--- src/rtl/tube_scan_driver_pkg.sv ---
// tube_pkg: shared definitions for the seven-segment scan driver.
//  - 5-bit character code constants
//  - 7-bit segment patterns, ordered {a,b,c,d,e,f,g} (bit 6 = a), active-high
//  - 32-entry code -> segment table (codes 24..31 decode as blank)
package tube_pkg;

  localparam int CODE_W     = 5;
  localparam int NUM_DIGITS = 8;
  localparam int SEG_W      = 8;

  localparam logic [4:0] CH_DASH  = 5'd16;
  localparam logic [4:0] CH_BLANK = 5'd17;
  localparam logic [4:0] CH_P     = 5'd18;
  localparam logic [4:0] CH_L     = 5'd19;
  localparam logic [4:0] CH_H     = 5'd20;
  localparam logic [4:0] CH_U     = 5'd21;
  localparam logic [4:0] CH_R     = 5'd22;
  localparam logic [4:0] CH_N     = 5'd23;

  localparam logic [6:0] SEG_0     = 7'b1111110;
  localparam logic [6:0] SEG_1     = 7'b0110000;
  localparam logic [6:0] SEG_2     = 7'b1101101;
  localparam logic [6:0] SEG_3     = 7'b1111001;
  localparam logic [6:0] SEG_4     = 7'b0110011;
  localparam logic [6:0] SEG_5     = 7'b1011011;
  localparam logic [6:0] SEG_6     = 7'b1011111;
  localparam logic [6:0] SEG_7     = 7'b1110000;
  localparam logic [6:0] SEG_8     = 7'b1111111;
  localparam logic [6:0] SEG_9     = 7'b1111011;
  localparam logic [6:0] SEG_A     = 7'b1110111;
  localparam logic [6:0] SEG_B     = 7'b0011111;
  localparam logic [6:0] SEG_C     = 7'b1001110;
  localparam logic [6:0] SEG_D     = 7'b0111101;
  localparam logic [6:0] SEG_E     = 7'b1001111;
  localparam logic [6:0] SEG_F     = 7'b1000111;
  localparam logic [6:0] SEG_DASH  = 7'b0000001;
  localparam logic [6:0] SEG_BLANK = 7'b0000000;
  localparam logic [6:0] SEG_P     = 7'b1100111;
  localparam logic [6:0] SEG_L     = 7'b0001110;
  localparam logic [6:0] SEG_H     = 7'b0110111;
  localparam logic [6:0] SEG_U     = 7'b0111110;
  localparam logic [6:0] SEG_R     = 7'b0000101;
  localparam logic [6:0] SEG_N     = 7'b0010101;

  // Indexed directly by the 5-bit character code.
  localparam logic [6:0] SEG_TABLE [32] = '{
    SEG_0, SEG_1, SEG_2, SEG_3, SEG_4, SEG_5, SEG_6, SEG_7,
    SEG_8, SEG_9, SEG_A, SEG_B, SEG_C, SEG_D, SEG_E, SEG_F,
    SEG_DASH, SEG_BLANK, SEG_P, SEG_L, SEG_H, SEG_U, SEG_R, SEG_N,
    SEG_BLANK, SEG_BLANK, SEG_BLANK, SEG_BLANK,
    SEG_BLANK, SEG_BLANK, SEG_BLANK, SEG_BLANK
  };

endpackage

--- src/rtl/tube_scan_driver_if.sv ---
// tube_scan_driver_if: bundle between the Main control logic and the scan driver.
//  enable, char_codes, dot_mask, blink_mask : Main -> driver
//  tube_character_left/right, tube_switch   : driver -> display
//  master modport = Main side, slave modport = scan driver.
interface tube_scan_driver_if;
  logic        enable;
  logic [39:0] char_codes;
  logic [7:0]  dot_mask;
  logic [7:0]  blink_mask;
  logic [7:0]  tube_character_left;
  logic [7:0]  tube_character_right;
  logic [7:0]  tube_switch;

  modport master (
    output enable, char_codes, dot_mask, blink_mask,
    input  tube_character_left, tube_character_right, tube_switch
  );

  modport slave (
    input  enable, char_codes, dot_mask, blink_mask,
    output tube_character_left, tube_character_right, tube_switch
  );
endinterface

--- src/rtl/tube_scan_driver_seg_decode.sv ---
// tube_seg_decode: combinational 5-bit character code -> 7 segments {a..g}.
//  code_i : character code
//  seg_o  : segment pattern, active-high, no decimal point
module tube_seg_decode
  import tube_pkg::*;
(
  input  logic [4:0] code_i,
  output logic [6:0] seg_o
);

  assign seg_o = SEG_TABLE[code_i];

endmodule

--- src/rtl/tube_scan_driver.sv ---
// tube_scan_driver: time-multiplexed driver for an 8-digit seven-segment display
// built from two 4-digit groups. Phase p lights digit p on the left bus and digit
// p+4 on the right bus. Input data is shadow-latched once per frame so the display
// never tears, and the first DEAD_CYC cycles of every phase keep tube_switch low.
//  clk   : system clock, rising edge
//  rst_n : asynchronous active-low reset
//  bus   : slave side of tube_scan_driver_if (codes/masks/enable in, segments/switch out)
module tube_scan_driver
  import tube_pkg::*;
#(
  parameter int SCAN_DIV     = 100_000,
  parameter int DEAD_CYC     = 1_000,
  parameter int BLINK_FRAMES = 125
) (
  input  logic                clk,
  input  logic                rst_n,
  tube_scan_driver_if.slave   bus
);

  localparam int DIV_W = $clog2(SCAN_DIV);
  localparam int FRM_W = (BLINK_FRAMES > 1) ? $clog2(BLINK_FRAMES) : 1;

  localparam logic [DIV_W-1:0] DIV_LAST   = DIV_W'(SCAN_DIV - 1);
  localparam logic [DIV_W-1:0] DEAD_LIM   = DIV_W'(DEAD_CYC);
  localparam logic [FRM_W-1:0] FRM_LAST   = FRM_W'(BLINK_FRAMES - 1);
  localparam logic [1:0]       PHASE_0    = 2'd0;
  localparam logic [1:0]       PHASE_1    = 2'd1;
  localparam logic [1:0]       PHASE_2    = 2'd2;
  localparam logic [1:0]       PHASE_LAST = 2'd3;

  logic [DIV_W-1:0] div_cnt_q,   div_cnt_d;
  logic [1:0]       phase_q,     phase_d;
  logic [FRM_W-1:0] frame_cnt_q, frame_cnt_d;
  logic             blink_off_q, blink_off_d;
  logic [39:0]      sh_codes_q,  sh_codes_d;
  logic [7:0]       sh_dot_q,    sh_dot_d;
  logic [7:0]       sh_blink_q,  sh_blink_d;
  logic [7:0]       left_q,      left_d;
  logic [7:0]       right_q,     right_d;
  logic [7:0]       switch_q,    switch_d;

  logic [4:0] left_code_s,  right_code_s;
  logic       left_dot_s,   right_dot_s;
  logic       left_blk_s,   right_blk_s;
  logic [6:0] left_seg_s,   right_seg_s;
  logic       load_s;

  // Scan divider, phase, frame counter and blink half-period toggle.
  always_comb begin
    div_cnt_d   = div_cnt_q;
    phase_d     = phase_q;
    frame_cnt_d = frame_cnt_q;
    blink_off_d = blink_off_q;
    if (div_cnt_q == DIV_LAST) begin
      div_cnt_d = '0;
      phase_d   = phase_q + 2'd1;
      if (phase_q == PHASE_LAST) begin
        if (frame_cnt_q == FRM_LAST) begin
          frame_cnt_d = '0;
          blink_off_d = ~blink_off_q;
        end else begin
          frame_cnt_d = frame_cnt_q + FRM_W'(1);
        end
      end else begin
        frame_cnt_d = frame_cnt_q;
      end
    end else begin
      div_cnt_d = div_cnt_q + DIV_W'(1);
    end
  end

  // Shadow capture: only at the very first cycle of a frame, so a frame is
  // always drawn from one consistent snapshot.
  assign load_s = (div_cnt_q == '0) && (phase_q == PHASE_0);

  // Shadow register next-state.
  always_comb begin
    sh_codes_d = sh_codes_q;
    sh_dot_d   = sh_dot_q;
    sh_blink_d = sh_blink_q;
    if (load_s) begin
      sh_codes_d = bus.char_codes;
      sh_dot_d   = bus.dot_mask;
      sh_blink_d = bus.blink_mask;
    end else begin
      sh_codes_d = sh_codes_q;
    end
  end

  // Pick digit p for the left bus and digit p+4 for the right bus.
  always_comb begin
    left_code_s  = CH_BLANK;
    right_code_s = CH_BLANK;
    left_dot_s   = 1'b0;
    right_dot_s  = 1'b0;
    left_blk_s   = 1'b0;
    right_blk_s  = 1'b0;
    case (phase_q)
      PHASE_0: begin
        left_code_s  = sh_codes_q[39:35];
        right_code_s = sh_codes_q[19:15];
        left_dot_s   = sh_dot_q[7];
        right_dot_s  = sh_dot_q[3];
        left_blk_s   = sh_blink_q[7];
        right_blk_s  = sh_blink_q[3];
      end
      PHASE_1: begin
        left_code_s  = sh_codes_q[34:30];
        right_code_s = sh_codes_q[14:10];
        left_dot_s   = sh_dot_q[6];
        right_dot_s  = sh_dot_q[2];
        left_blk_s   = sh_blink_q[6];
        right_blk_s  = sh_blink_q[2];
      end
      PHASE_2: begin
        left_code_s  = sh_codes_q[29:25];
        right_code_s = sh_codes_q[9:5];
        left_dot_s   = sh_dot_q[5];
        right_dot_s  = sh_dot_q[1];
        left_blk_s   = sh_blink_q[5];
        right_blk_s  = sh_blink_q[1];
      end
      PHASE_LAST: begin
        left_code_s  = sh_codes_q[24:20];
        right_code_s = sh_codes_q[4:0];
        left_dot_s   = sh_dot_q[4];
        right_dot_s  = sh_dot_q[0];
        left_blk_s   = sh_blink_q[4];
        right_blk_s  = sh_blink_q[0];
      end
      default: begin
        left_code_s  = CH_BLANK;
        right_code_s = CH_BLANK;
      end
    endcase
  end

  tube_seg_decode u_dec_left (
    .code_i (left_code_s),
    .seg_o  (left_seg_s)
  );

  tube_seg_decode u_dec_right (
    .code_i (right_code_s),
    .seg_o  (right_seg_s)
  );

  // Output next-state: segments keep updating in dead time; only the digit
  // enables are gated. A blink-blanked digit keeps its enable for even duty.
  always_comb begin
    left_d   = {left_seg_s, left_dot_s};
    right_d  = {right_seg_s, right_dot_s};
    switch_d = 8'h00;
    if (left_blk_s && blink_off_q) begin
      left_d = 8'h00;
    end else begin
      left_d = {left_seg_s, left_dot_s};
    end
    if (right_blk_s && blink_off_q) begin
      right_d = 8'h00;
    end else begin
      right_d = {right_seg_s, right_dot_s};
    end
    if (!bus.enable || (div_cnt_q < DEAD_LIM)) begin
      switch_d = 8'h00;
    end else begin
      switch_d = (8'h80 >> phase_q) | (8'h08 >> phase_q);
    end
  end

  // State and output registers.
  always_ff @(posedge clk or negedge rst_n) begin
    if (!rst_n) begin
      div_cnt_q   <= '0;
      phase_q     <= PHASE_0;
      frame_cnt_q <= '0;
      blink_off_q <= 1'b0;
      sh_codes_q  <= {8{CH_BLANK}};
      sh_dot_q    <= 8'h00;
      sh_blink_q  <= 8'h00;
      left_q      <= 8'h00;
      right_q     <= 8'h00;
      switch_q    <= 8'h00;
    end else begin
      div_cnt_q   <= div_cnt_d;
      phase_q     <= phase_d;
      frame_cnt_q <= frame_cnt_d;
      blink_off_q <= blink_off_d;
      sh_codes_q  <= sh_codes_d;
      sh_dot_q    <= sh_dot_d;
      sh_blink_q  <= sh_blink_d;
      left_q      <= left_d;
      right_q     <= right_d;
      switch_q    <= switch_d;
    end
  end

  assign bus.tube_character_left  = left_q;
  assign bus.tube_character_right = right_q;
  assign bus.tube_switch          = switch_q;

endmodule
--- src/flat_wrapper.sv ---
// flat-port wrapper written by rule: the top's interface ports become plain ports
module tube_scan_driver_flat import tube_pkg::*;
#(
  parameter int SCAN_DIV     = 100_000,
  parameter int DEAD_CYC     = 1_000,
  parameter int BLINK_FRAMES = 125
)
  (clk, rst_n, bus_enable, bus_char_codes, bus_dot_mask, bus_blink_mask, bus_tube_character_left, bus_tube_character_right, bus_tube_switch);
  tube_scan_driver_if bus_i ();
  input  logic clk;
  input  logic rst_n;
  input wire logic [$bits(bus_i.enable)-1:0] bus_enable;
  input wire logic [$bits(bus_i.char_codes)-1:0] bus_char_codes;
  input wire logic [$bits(bus_i.dot_mask)-1:0] bus_dot_mask;
  input wire logic [$bits(bus_i.blink_mask)-1:0] bus_blink_mask;
  output wire logic [$bits(bus_i.tube_character_left)-1:0] bus_tube_character_left;
  output wire logic [$bits(bus_i.tube_character_right)-1:0] bus_tube_character_right;
  output wire logic [$bits(bus_i.tube_switch)-1:0] bus_tube_switch;
  assign bus_i.enable = bus_enable;
  assign bus_i.char_codes = bus_char_codes;
  assign bus_i.dot_mask = bus_dot_mask;
  assign bus_i.blink_mask = bus_blink_mask;
  assign bus_tube_character_left = bus_i.tube_character_left;
  assign bus_tube_character_right = bus_i.tube_character_right;
  assign bus_tube_switch = bus_i.tube_switch;
  tube_scan_driver #(.SCAN_DIV(SCAN_DIV), .DEAD_CYC(DEAD_CYC), .BLINK_FRAMES(BLINK_FRAMES)) u_core (.clk(clk), .rst_n(rst_n), .bus(bus_i));
endmodule
--- config.mk ---
export PLATFORM = asap7
export DESIGN_NAME = tube_scan_driver_flat
export DESIGN_NICKNAME = d
export VERILOG_FILES = /design/src/rtl/tube_scan_driver_pkg.sv /design/src/rtl/tube_scan_driver_if.sv /design/src/rtl/tube_scan_driver_seg_decode.sv /design/src/rtl/tube_scan_driver.sv /design/src/flat_wrapper.sv
export SDC_FILE = /design/constraint.sdc
export NUM_CORES = 1
export LEC_CHECK = 0
export BUFFER_PORTS_ARGS = -buffer_cell BUFx2_ASAP7_75t_R
export CAP_MARGIN = 20
export CORE_MARGIN = 1
export CORE_UTILIZATION = 50
export CORNER = TC
export CTS_CLUSTER_DIAMETER = 20
export CTS_CLUSTER_SIZE = 10
export DETAILED_ROUTE_END_ITERATION = 12
export MAX_ROUTING_LAYER = M5
export PLACE_DENSITY = 0.7
export SKIP_LAST_GASP = 1
export SLEW_MARGIN = 10
export SYNTH_ARGS = -nofsm -noshare
export SYNTH_HDL_FRONTEND = slang
export SYNTH_SLANG_ARGS = --single-unit
--- constraint.sdc ---
# times in ps, capacitances in fF
create_clock -name clk -period 460 [get_ports clk]
set_input_delay 69 -clock clk [delete_from_list [all_inputs] [get_ports clk]]
set_output_delay 69 -clock clk [all_outputs]
set_load 0.5 [all_outputs]
Word level (Yosys, flattened, before mapping):

Memory sizes are Yosys's and may differ from the RTL's.
Cells that the tools add are included.
W data, S select, Z words.

* bits in latches: 0
* memory bits (writable): 0
* bits in read-only memories: 448
* output and inout bits: 24
* bits in registers: 107
* bits of input ports: 59
* logic and storage cells: 53
* memories kept: 2

* bitwise gates (word level): 4
* eq/ne operators: 5
* shift-type cells: 2
* divide/modulo/power cells: 0
* $lt $le $gt $ge: 3
* mux-type cells: 15
* $mul: 0
* reduce and logical (&&, ||, !) cells: 9
* add/sub/neg operators: 3

Memory list
* (name not given): depth 32, width 7, rd ports 1, clocked after memory_dff 0, wr ports 0, RTL line tube_scan_driver_seg_decode.sv:11 `assign seg_o = SEG_TABLE[code_i];`
* (name not given): depth 32, width 7, rd ports 1, clocked after memory_dff 0, wr ports 0, RTL line tube_scan_driver_seg_decode.sv:11

Operator list (number)
* $pmux W5 S4: 2
* $mux W7: 5
* $mux W8: 3
* $add A17 B1 Y17 const B: 1
* $eq A17 B17 Y1 const B: 1
* $logic_not A17 Y1: 1
* $lt A17 B10 Y1 const B: 1
* $mux W17: 1
* $pmux W1 S4: 4
* $ge A6 B6 Y1 const B: 2
* $not A5 Y6: 2
* $or A8 B8 Y8: 1
* $shr A4 B2 Y8 const A: 1
* $shr A8 B2 Y8 const A: 1
* $add A7 B1 Y7 const B: 1
* $eq A7 B7 Y1 const B: 1
* $eq A2 B2 Y1 const B: 2
* $logic_and A1 B1 Y1: 3
* $reduce_and A3 Y1: 1
* $add A2 B1 Y2 const B: 1
* $eq A2 B1 Y1 const B: 1
* $logic_not A2 Y1: 1
* $reduce_and A2 Y1: 1
* $logic_not A1 Y1: 1
* other kinds (2): 2

Logic depth before layout (Yosys ltp):

Gate-level depths: netlist (run 1).

* depth after elaboration: 7
* depth in mapped cells: 9
* depth with buffers taken out: 6

Cells and area by module:

From an unflattened synthesis (run 1), not the netlist that was laid out.

* cell total of the unflattened synthesis: 624
* area, all modules: 85.235 um^2

Modules (own cells, without submodules)
* tube_scan_driver: times used 1, cells an instance 519, area each 74.781 um^2, seq. area each 39.045 um^2
* tube_seg_decode at u_core.u_dec_right: times used 1, cells an instance 55, area each 5.424 um^2, seq. area each 0.000 um^2
* tube_seg_decode at u_core.u_dec_left: times used 1, cells an instance 50, area each 5.030 um^2, seq. area each 0.000 um^2

Least setup slack after synthesis (run 1):

Ideal clock, no wire load.

* path type: register -> register
* start point: register u_core.div_cnt_q[0]
* end point: register u_core.div_cnt_q[15]
* data arrival time: 319.2 ps
* period minus slack after synthesis: 338.1 ps
* setup slack: 121.9 ps
* setup time: 18.9 ps
* cell stages (with the launch flop): 8
* buffers on the path: 1
* data required time: 441.1 ps
* path through: DFFASRHQNx1 > OR5x1 > BUFx6f > OR4x2 > OR3x1 > OR2x2 > XOR2x2 > AND2x2

* longest elaborated chain between the ends: 2
* elaborated cells on any way between the ends: 3
* those cells by class: add/sub: 1; eq/ne: 1; mux: 1

Ends and longest elaborated chain
* start: declaration: RTL line tube_scan_driver.sv:31 `logic [DIV_W-1:0] div_cnt_q, div_cnt_d;`
* start signal: assignment: RTL line tube_scan_driver.sv:185 `div_cnt_q <= div_cnt_d;`
* $add A17 B1 Y17 or $eq A17 B17 Y1 (tied branches): RTL line tube_scan_driver.sv:68, tube_scan_driver.sv:54
* $mux W17 *: RTL line tube_scan_driver.sv:54 `if (div_cnt_q == DIV_LAST) begin`
* net u_core.div_cnt_d[15]: RTL line tube_scan_driver.sv:31

Mark *: on every way through the listed nets, which the timed path passes. The rest lies on a longest branch.
A chain may end at the register's enable or synchronous reset.

Worst setup path after layout (run 1):

Same ends and word-level chain as after synthesis.

==> summary.txt, run 1 <==
Finish
  • Total inserted antenna cells: 0
  • Fill cells: 869
  • Area growth, synth to finish: 16.4%
  • Share of cells above drive strength 1: 33.0%
  • Final-stage net count: 785

Power
  • IR drop worst, VDD: 1.43 mV
  • Total Power: 0.434 mW
  • Power per Cell Area: 4660 nW/um^2
  • Leak Pwr: 63.4 nW

Clocking
  • Clk pin slew, worst setup/hold paths: 32 ps
  • Post-CTS Setup Bufs: 0
  • Sink Count: 103
  • Post-CTS Resized: 0
  • Clock Tree Root: BUFx4
  • CTS tree: done
  • Total CTS buffers: 9
  • Later-pin clock latency in the skew report: 68 ps
  • Hold-fix buffers at CTS: 0
  • Clock Tree Buf Depth: 2
  • H-tree level count: 3

Timing
  • F_max: 2790 MHz
  • Final hold slack: 16.4 ps
  • RSZ-0062 raised after global routing: no
  • Final worst-path cycle share: 78.0%
  • Slew HR: 38.3%
  • Max Slew Vio Count: 0
  • Final Skew: 4.99 ps
  • Final Setup Violations: 0
  • Worst slew pin tran: 197 ps
  • Final Hold Fails: 0
  • Setup TNS Final: 0 ps
  • Final Critical Period: 359 ps

Run status
  • Status: completed

Placement
  • Routability cong.: 0.571
  • Port Buffers: 82
  • Post-DP HPWL: 1070 um

Detailed routing
  • DRC errors left: 0
  • DRT Pass-1 Iters: 4
  • DR iter-0 viols: 199
  • DR WL/cell: 1.81 um
  • Via density: 6.69
  • Drt total wl: 1490 um
  • ANT nets after route: 0
  • DR vias: 5,505

Synth
  • Syn_area_per_cell: 0.143 sq um
  • Synth warnings: 1
  • #FFs+latches synth: 103
  • Distinct cells, synth: 30
  • Synth Instances: 559
  • Ranking of synthesized cells by area: DFFASRHQNx1, AO21x1, OA211x2
  • Post-synth top area share: 48.8%
  • Mapped cell area: 80.0 sq um
  • Top cells by count, synth: DFFASRHQNx1, AO21x1, INVx1, NOR2x1, AND2x2
  • Post-synth top area cell: DFFASRHQNx1
  • Ys flop type: DFFASRHQNx1
  • Fraction of registers with async set or reset after synthesis: 100%
  • Post-synthesis sequential area ratio: 48.8%
  • Count leader, synth: DFFASRHQNx1

Setup path
  • Worst path arrival time: 412 ps
  • Worst stage delay on the critical path: 83 ps
  • CP Launch Type: flip-flop
  • Worst path bufs/invs: 0
  • Crit-path max FO: 8
  • Cell family with the largest share of critical-path delay: simple AND/OR/NAND/NOR gates
  • Critical-path top delay cell: DFFASRHQNx1
  • Setup crit end kind: flip-flop
  • Critical Path RT: 514 ps
  • Critical-path cell list: OR5x1 > OR4x2 > OR3x1 > OR2x2 > XOR2x2 > AND2x2
  • WS Path Type: flip-flop to flip-flop

Die
  • Die Y: 14.7 um
  • Die area: 215 sq um
  • Starting Density: 51.2%
  • Core area: 156 sq um
  • Die Wd: 14.7 um
  • Standard-cell rows: 46
  • Top Ports: 83

Global route
  • GRT Residual Overflow: 0
  • Pin count of the biggest net entering global routing: 65
  • Vias in the first global route: 5,123
  • GR Util All Layers: 11.3%
  • Global-route wire length before repair: 2430 um

Hold path
  • Hold Path Class: primary input to flip-flop

Job
  • Max_cap viols: 0
## metrics by stage
| step | setup slack (ps) | instance area, sq um | cells | util [%] |
|---|---|---|---|---|
| 6_report | 101 | 93.1 | 823 | 59.6 |
| 5_1_grt | 88.6 | 93.1 | 823 | 59.6 |
| 4_1_cts | 103 | 93.1 | 823 | 59.6 |
| 3_5_place_dp | 106 | 91.2 | 807 | 58.4 |
| 3_3_place_gp | 110 | 91.2 | 807 | 58.4 |
| 2_1_floorplan | 122 | 84.5 | 661 | - |
## final cells by class
type                    instances  area [sq um]  share of cell area (%)
multi-input cells             365          35.9                    38.5
clock inverters                 3         0.262                   0.282
well taps                      92          2.68                    2.88
tie cells                     103          4.51                    4.84
flip-flops and latches        103          39.0                    41.9
repair buffers                 88          6.63                    7.12
clock buffers                  13          1.68                    1.80
inverters                      56          2.45                    2.63
## registers in the layout, indices dropped and copies added (netlist names)
name,cells
u_core.sh_codes_q,40
u_core.phase_q,2
u_core.frame_cnt_q,7
u_core.blink_off_q,1
u_core.bus.tube_character_right,8
u_core.sh_dot_q,8
u_core.bus.tube_switch,4
u_core.bus.tube_character_left,8
u_core.sh_blink_q,8
u_core.div_cnt_q,17
## cell usage in the layout, fill, tap and decap left out, types with 2 or more instances in the layout
cell,instances
AOI21x1,5
XNOR2x2,4
OR4x2,2
OAI21x1,13
AND3x1,20
NAND3x1,2
BUFx3,5
BUFx6f,2
AO21x1,70
AND4x1,11
XOR2x2,12
AND2x2,36
BUFx8,2
INVx1,56
OR3x1,19
NAND2x1,34
OA211x2,35
OR2x2,15
BUFx2,81
BUFx4,9
AND5x1,2
OA21x2,29
OR5x1,2
BUFx10,2
NOR2x1,43
DFFASRHQNx1,103
TIEHIx1,103
OR4x1,6
## final timing paths
path / slack [ps] / depth (start not counted) / to / from
worst max-delay path: 101 / 6 / u_core.div_cnt_q[15]$_DFF_PN0_ / u_core.div_cnt_q[0]$_DFF_PN0_
worst min-delay path: 16 / 2 / u_core.sh_dot_q[5]$_DFFE_PN0P_ / bus_dot_mask[5]
worst max register to register: 101 / 6 / u_core.div_cnt_q[15]$_DFF_PN0_ / u_core.div_cnt_q[0]$_DFF_PN0_
worst min register to register: 65 / 0 / u_core.div_cnt_q[0]$_DFF_PN0_ / u_core.div_cnt_q[0]$_DFF_PN0_
max in group asynchronous: 305 / 2 / u_core.bus.tube_character_right[6]$_DFF_PN0_ / rst_n
min in group asynchronous: 28 / 1 / u_core.bus.tube_character_left[5]$_DFF_PN0_ / rst_n
## cells by family (layout without fill, tap and decap cells)
| group | after synthesis | after routing | synth area share [%] |
|---|---|---|---|
| and+or+nand+nor | 194 | 194 | 22.0 |
| other | 1 | 103 | 0.0547 |
| xor gates and xnor gates | 16 | 16 | 3.21 |
| DFF | 103 | 103 | 48.8 |
| buffers and inverters | 90 | 160 | 6.32 |
| AOI/OAI and AO/OA | 155 | 155 | 19.6 |
## layer usage
layer / GRT usage [%] / vias up / wire (um)
M7: - / - / 0
M6: - / 0 / 0
M5: 3.08 / 0 / 53
M4: 2.12 / 49 / 136
M3: 16.1 / 304 / 698
M2: 21.6 / 3042 / 603
M1: - / 2110 / -
## power by group
group / internal (mW) / total [mW] / switching [mW]
sequential: 0.202 / 0.208 / 0.00593
clock: 0.0714 / 0.159 / 0.0874
combinational: 0.0333 / 0.0673 / 0.0340
No activity file was read; power rests on OpenSTA's default activity.
==> run 2, diff against run 1 <==
ABC_AREA = 1   (was not set)
clock period = 356 ps   (was 460 ps; I/O delays follow)
==> summary.txt, run 2 <==
Run status
  • Status: completed

Hold path
  • Hold Path Class: primary input to flip-flop
  • Min-Delay Endpoint: u_core.sh_codes_q[0]$_DFFE_PN1P_
  • Startpoint of the worst hold path: bus_char_codes[0]
  • Hold Crit Depth: 2

Power
  • Power per Cell Area: 5280 nW/um^2
  • IR drop worst, VDD: 2.09 mV
  • Leak Pwr: 75.7 nW
  • Total Power: 0.567 mW

Placement
  • Port Buffers: 82
  • Placed Area: 103 sq um
  • Routability cong.: 0.582
  • Placed insts: 916
  • Post-DP HPWL: 1350 um

Synth
  • #FFs+latches synth: 103
  • Top cells by count, synth: DFFASRHQNx1, INVx1, NAND2x1, NOR2x1, AND3x1
  • Distinct cells, synth: 34
  • Ys flop type: DFFASRHQNx1
  • Complex-gate fraction of the synthesized area: 20.1%
  • Largest family of logic cells by synthesized area: simple AND/OR/NAND/NOR gates
  • Synth Instances: 644
  • Count leader, synth: DFFASRHQNx1
  • Fraction of registers with async set or reset after synthesis: 100%
  • Syn_area_per_cell: 0.141 sq um
  • Adder-Cell Fraction of Synth Area: 0%
  • Mapped cell area: 90.5 sq um
  • Synth warnings: 1
  • Post-synthesis sequential area ratio: 43.1%
  • XOR/XNOR Fraction of Synth Area: 3.01%
  • Simple-Gate Fraction of Synth Area: 25.8%
  • Post-synth top area share: 43.1%
  • Ranking of synthesized cells by area: DFFASRHQNx1, NAND2x1, OA21x2
  • Post-synth top area cell: DFFASRHQNx1

Finish
  • Total inserted antenna cells: 0
  • Commonest cells after routing, fill and taps aside: BUFx2, DFFASRHQNx1, TIEHIx1, INVx1, NAND2x1
  • Area growth, synth to finish: 18.6%
  • Commonest non-fill, non-tap cell in the layout: BUFx2
  • Largest register FFs: 40
  • Share of cells above drive strength 1: 28.7%
  • Final Cell Area: 107 sq um
  • Final-stage net count: 921
  • Largest registers: u_core.sh_codes_q: 40 flops, u_core.div_cnt_q: 17 flops
  • Most flop-heavy register: u_core.sh_codes_q
  • Fin cells: 965

Timing
  • Max Slew Vio Count: 0
  • F_max: 2910 MHz
  • Final Skew: 5.72 ps
  • Setup TNS Final: 0 ps
  • Final Critical Period: 344 ps
  • RSZ-0062 raised after global routing: no
  • Worst slew pin tran: 94.2 ps
  • Final Setup Violations: 0
  • Final Hold Fails: 0
  • Slew HR: 70.6%
  • Final worst-path cycle share: 96.7%

Setup path
  • Setup crit end kind: flip-flop
  • Critical Path RT: 406 ps
  • Worst path arrival time: 394 ps
  • Crit Reg-Reg Endpoint: u_core.bus.tube_character_left[5]$_DFF_PN0_
  • WS Path Type: flip-flop to flip-flop
  • Worst reg2reg startpoint: u_core.phase_q[1]$_DFFE_PN0P_
  • Reg2Reg Setup Slack: 12 ps
  • CP Launch Type: flip-flop
  • Register-to-Register Path Depth: 10
  • Crit-path max FO: 10

Global route
  • GRT Residual Overflow: 0
  • Vias in the first global route: 5,945
  • Global-route wire length before repair: 2940 um
  • GR Layer Usage M3: 18.2%
  • M4 usage: 1.60%
  • M2 Usage GRT: 23.0%
  • Pin count of the biggest net entering global routing: 40
  • Gr busiest metal: M2
  • GR Util All Layers: 12.2%

Detailed routing
  • DRC errors left: 0
  • DR iter-0 viols: 214
  • DR WL/cell: 1.85 um
  • ANT nets after route: 0
  • DR vias: 6,309
  • DRT Pass-1 Iters: 4
  • Drt total wl: 1790 um
  • Via density: 6.54

Die
  • Standard-cell rows: 49
  • Core area: 177 sq um
  • Die area: 239 sq um
  • Top Ports: 83
  • Starting Density: 51.1%
  • Die Wd: 15.5 um
  • Die Y: 15.5 um

Clocking
  • Total CTS buffers: 9
  • Clock Tree Buf Depth: 2
  • Clock Tree Root: BUFx4
  • Sink Count: 103
  • H-tree level count: 3
  • Later-pin clock latency in the skew report: 70 ps
  • CTS tree: done
  • Clk pin slew, worst setup/hold paths: 31 ps

Job
  • Max_cap viols: 0
[run 2: cell count changes after synthesis, moves of 21 or more]
| cell | delta |
|---|---|
| AND3x1 | +23 |
| AO21x1 | -28 |
| AOI21x1 | +21 |
| INVx1 | +29 |
| NAND2x1 | +42 |
| OA211x2 | -35 |
| OAI21x1 | +23 |
[run 2: what timing repair did]
| item | CTS | global route |
|---|---|---|
| setup endpoints to repair | 1 | 4 |
| resized for setup | 0 | 2 |
| setup buffers | 1 | 0 |
| hold buffers | 20 | 12 |
| endpoints found under the hold margin | 37 | 12 |
[run 2: layout make-up]
| type | instances | area (sq um) |
|---|---|---|
| inverters | 90 | 4.14 |
| clock buffers | 10 | 1.12 |
| fillers | 953 | 69.8 |
| multi-input cells | 421 | 44.4 |
| well taps | 98 | 2.86 |
| flip-flops and latches | 103 | 39.0 |
| repair buffers | 134 | 10.4 |
| clock inverters | 6 | 0.831 |
| tie cells | 103 | 4.51 |
[run 2: logic make-up after synthesis]
| logic type | Yosys count |
|---|---|
| buffers and inverters | 119 |
| AOI/OAI and AO/OA | 167 |
| and+or+nand+nor | 237 |
| DFF | 103 |
| xor gates and xnor gates | 17 |
| other | 1 |
[run 2: worst max-delay path by stage]
stage | start | to | cells past startpoint
finish | u_core.phase_q[1]$_DFFE_PN0P_ | u_core.bus.tube_character_left[5]$_DFF_PN0_ | 10
detailed placement | u_core.phase_q[0]$_DFFE_PN0P_ | u_core.bus.tube_character_right[7]$_DFF_PN0_ | 9
CTS | u_core.phase_q[1]$_DFFE_PN0P_ | u_core.bus.tube_character_right[7]$_DFF_PN0_ | 9
global placement | u_core.phase_q[0]$_DFFE_PN0P_ | u_core.bus.tube_character_left[7]$_DFF_PN0_ | 10
floorplan | u_core.phase_q[0]$_DFFE_PN0P_ | u_core.bus.tube_character_right[1]$_DFF_PN0_ | 10
global route | u_core.phase_q[1]$_DFFE_PN0P_ | u_core.bus.tube_character_left[5]$_DFF_PN0_ | 10
[run 2: stage by stage]
step           setup WS (ps)  utilization (%)  hold slack [ps]
5_1_grt                0.710             60.6            0.752
3_5_place_dp           0.672             58.0             49.9
3_3_place_gp            5.00             58.0             49.2
2_1_floorplan           43.6                -             26.7
4_1_cts                 6.77             60.1           0.0231
6_report                11.9             60.6             5.42
[run 2: report_power, final]
| part | switching [mW] | internal, mW |
|---|---|---|
| sequential | 0.00888 | 0.259 |
| clock | 0.129 | 0.0685 |
| combinational | 0.0565 | 0.0452 |
[run 2: layer usage]
metal	part of all wire, %	wire, um
M6	0	0
M2	40	714
M7	0	0
M4	6.8	121
M3	50	888
M5	3.6	65
[run 2: critical path, cell delays in order, from the launching register on]
cell	delay, ps
DFFASRHQNx1	83
BUFx3	38
INVx4	22
NAND2x2	30
NOR2x1	19
NOR2x1	18
NAND2x2	31
NOR3x1	32
AOI21x1	21
OAI21x1	15
AOI21x1	14
==> run 3, diff against run 2 <==
clock period = 370 ps   (was 356 ps; I/O delays follow)
==> summary.txt, run 3 (synthesis gave the netlist of run 2 again) <==
Finish
  • Commonest cells after routing, fill and taps aside: BUFx2, DFFASRHQNx1, TIEHIx1, INVx1, NAND2x1
  • Register area: 39.0 sq um
  • Final-stage net count: 913
  • Fill cells: 956
  • Largest registers: u_core.sh_codes_q: 40 flops, u_core.div_cnt_q: 17 flops
  • Largest register FFs: 40
  • Final Cell Area: 107 sq um
  • Most flop-heavy register: u_core.sh_codes_q
  • Area growth, synth to finish: 18.1%
  • Total inserted antenna cells: 0
  • Area of the multi-input gates: 44.4 sq um
  • Commonest non-fill, non-tap cell in the layout: BUFx2
  • Share of cells above drive strength 1: 27.9%

Detailed routing
  • DR WL/cell: 1.87 um
  • Wire length on M2: 678 um
  • Drt total wl: 1790 um
  • DR iter-0 viols: 135
  • Via density: 6.57
  • DRT Pass-1 Iters: 3
  • DR vias: 6,287
  • DRC errors left: 0
  • ANT nets after route: 0
  • DR WL M3: 920 um
  • Routed wl M4: 127 um

Setup path
  • Reg2Reg Setup Slack: 9 ps
  • Critical Path RT: 420 ps
  • Worst reg2reg startpoint: u_core.phase_q[0]$_DFFE_PN0P_
  • Critical-path top delay cell: DFFASRHQNx1
  • Register-to-Register Path Depth: 10
  • CP Launch Type: flip-flop
  • Crit-path max FO: 16
  • Cell family with the largest share of critical-path delay: buffers and inverters
  • Crit Reg-Reg Endpoint: u_core.bus.tube_character_right[1]$_DFF_PN0_
  • Setup crit end kind: flip-flop
  • WS Path Type: flip-flop to flip-flop
  • Worst path arrival time: 411 ps
  • Worst path bufs/invs: 3
  • Critical-path cell list: BUFx6f > NOR2x2 > INVx5 > OAI22x1 > NOR2x2 > INVx3 > NAND2x1 > OA21x2 > NAND2x1 > AOI21x1
  • Worst stage delay on the critical path: 81 ps

Run status
  • Status: completed

Timing
  • Final Setup Violations: 0
  • F_max: 2770 MHz
  • Max Slew Vio Count: 0
  • Final Critical Period: 361 ps
  • Final setup margin: 9.16 ps
  • Setup TNS Final: 0 ps
  • Final hold slack: 5.64 ps
  • Final worst-path cycle share: 97.5%
  • Final Skew: 5.39 ps
  • RSZ-0062 raised after global routing: no
  • Worst slew pin tran: 162 ps
  • Slew HR: 49.4%
  • Final Hold Fails: 0

Die
  • Top Ports: 83
  • Die Y: 15.5 um
  • Starting Density: 51.1%
  • Standard-cell rows: 49
  • Die Wd: 15.5 um
  • Core area: 177 sq um
  • Die area: 239 sq um

Placement
  • Worst slack, placed: 2.79 ps
  • Post-DP HPWL: 1360 um
  • Routability cong.: 0.615
  • Port Buffers: 82
  • Placed Area: 103 sq um

Clocking
  • Total CTS buffers: 9
  • Clk pin slew, worst setup/hold paths: 33 ps
  • CTS tree: done
  • H-tree level count: 3
  • Sink Count: 103
  • Clock Tree Root: BUFx4
  • Clock Tree Buf Depth: 2
  • Later-pin clock latency in the skew report: 70 ps

Global route
  • Pin count of the biggest net entering global routing: 43
  • Vias in the first global route: 5,848
  • Global-route wire length before repair: 2860 um
  • GR Util All Layers: 11.9%
  • GRT Residual Overflow: 0

Hold path
  • Hold Crit Depth: 2
  • Hold Path Class: primary input to flip-flop
  • Startpoint of the worst hold path: bus_char_codes[3]
  • Min-Delay Endpoint: u_core.sh_codes_q[3]$_DFFE_PN0P_

Power
  • IR drop worst, VDD: 2.00 mV
  • Power per Cell Area: 5050 nW/um^2
  • Leak Pwr: 75.1 nW
  • Total Power: 0.540 mW

Job
  • Max_cap viols: 0
## run 3: changes by cell type in the layout (fill, tap and decap cells not counted), sizes merged
cell	before	now
BUF	144	135
CKINVDC	1	2
## run 3: worst reg2reg max path: cells and delay by family (launching register included)
| kind | cells | stage delay (ps) |
|---|---|---|
| buf+inv | 3 | 103 |
| flops | 1 | 81 |
| compound gates | 3 | 65 |
| simple gates | 4 | 94 |
## run 3: final cells by class
cell class,count,area share [%]
multi-input cells,421,41.5
flip-flops and latches,103,36.5
repair buffers,126,9.20
tie cells,103,4.21
inverters,90,3.87
well taps,98,2.67
clock inverters,7,1.13
clock buffers,9,0.859
## run 3: layer usage
layer | part of all wire [%] | global-route usage [%]
M2 | 38 | 21.2
M3 | 51 | 18.7
M4 | 7.1 | 1.45
M5 | 3.6 | 3.17
M6 | 0 | -
M7 | 0 | -
## run 3: worst max-delay path by stage
stage	end	from	cells after the start	slack, ps
after floorplan	u_core.bus.tube_character_right[1]$_DFF_PN0_	u_core.phase_q[0]$_DFFE_PN0P_	10	58
after global placement	u_core.bus.tube_character_right[1]$_DFF_PN0_	u_core.phase_q[1]$_DFFE_PN0P_	9	11
after detailed placement	u_core.bus.tube_character_right[1]$_DFF_PN0_	u_core.phase_q[1]$_DFFE_PN0P_	9	3
after CTS	u_core.bus.tube_character_right[1]$_DFF_PN0_	u_core.phase_q[1]$_DFFE_PN0P_	9	2
after global routing	u_core.bus.tube_character_right[5]$_DFF_PN0_	u_core.phase_q[0]$_DFFE_PN0P_	10	0.2
final	u_core.bus.tube_character_right[1]$_DFF_PN0_	u_core.phase_q[0]$_DFFE_PN0P_	10	9
## run 3: repair_timing
item                                    4_1_cts  5_1_grt
endpoints found under the setup margin        0        5
gates resized for setup                       0        2
setup buffers                                 0        1
hold buffers                                  0       28
hold endpoints to repair                      0       29
## run 3: power by group
group | switching, mW | internal, mW
clock network | 0.127 | 0.0579
logic | 0.0539 | 0.0425
registers | 0.00882 | 0.249
total | 0.190 | 0.350
## run 3: per-stage QoR
stage	std cells	util, %
after floorplan	746	-
after global placement	912	57.9
after detailed placement	912	57.9
after CTS	928	59.1
after global routing	957	60.4
final	957	60.4
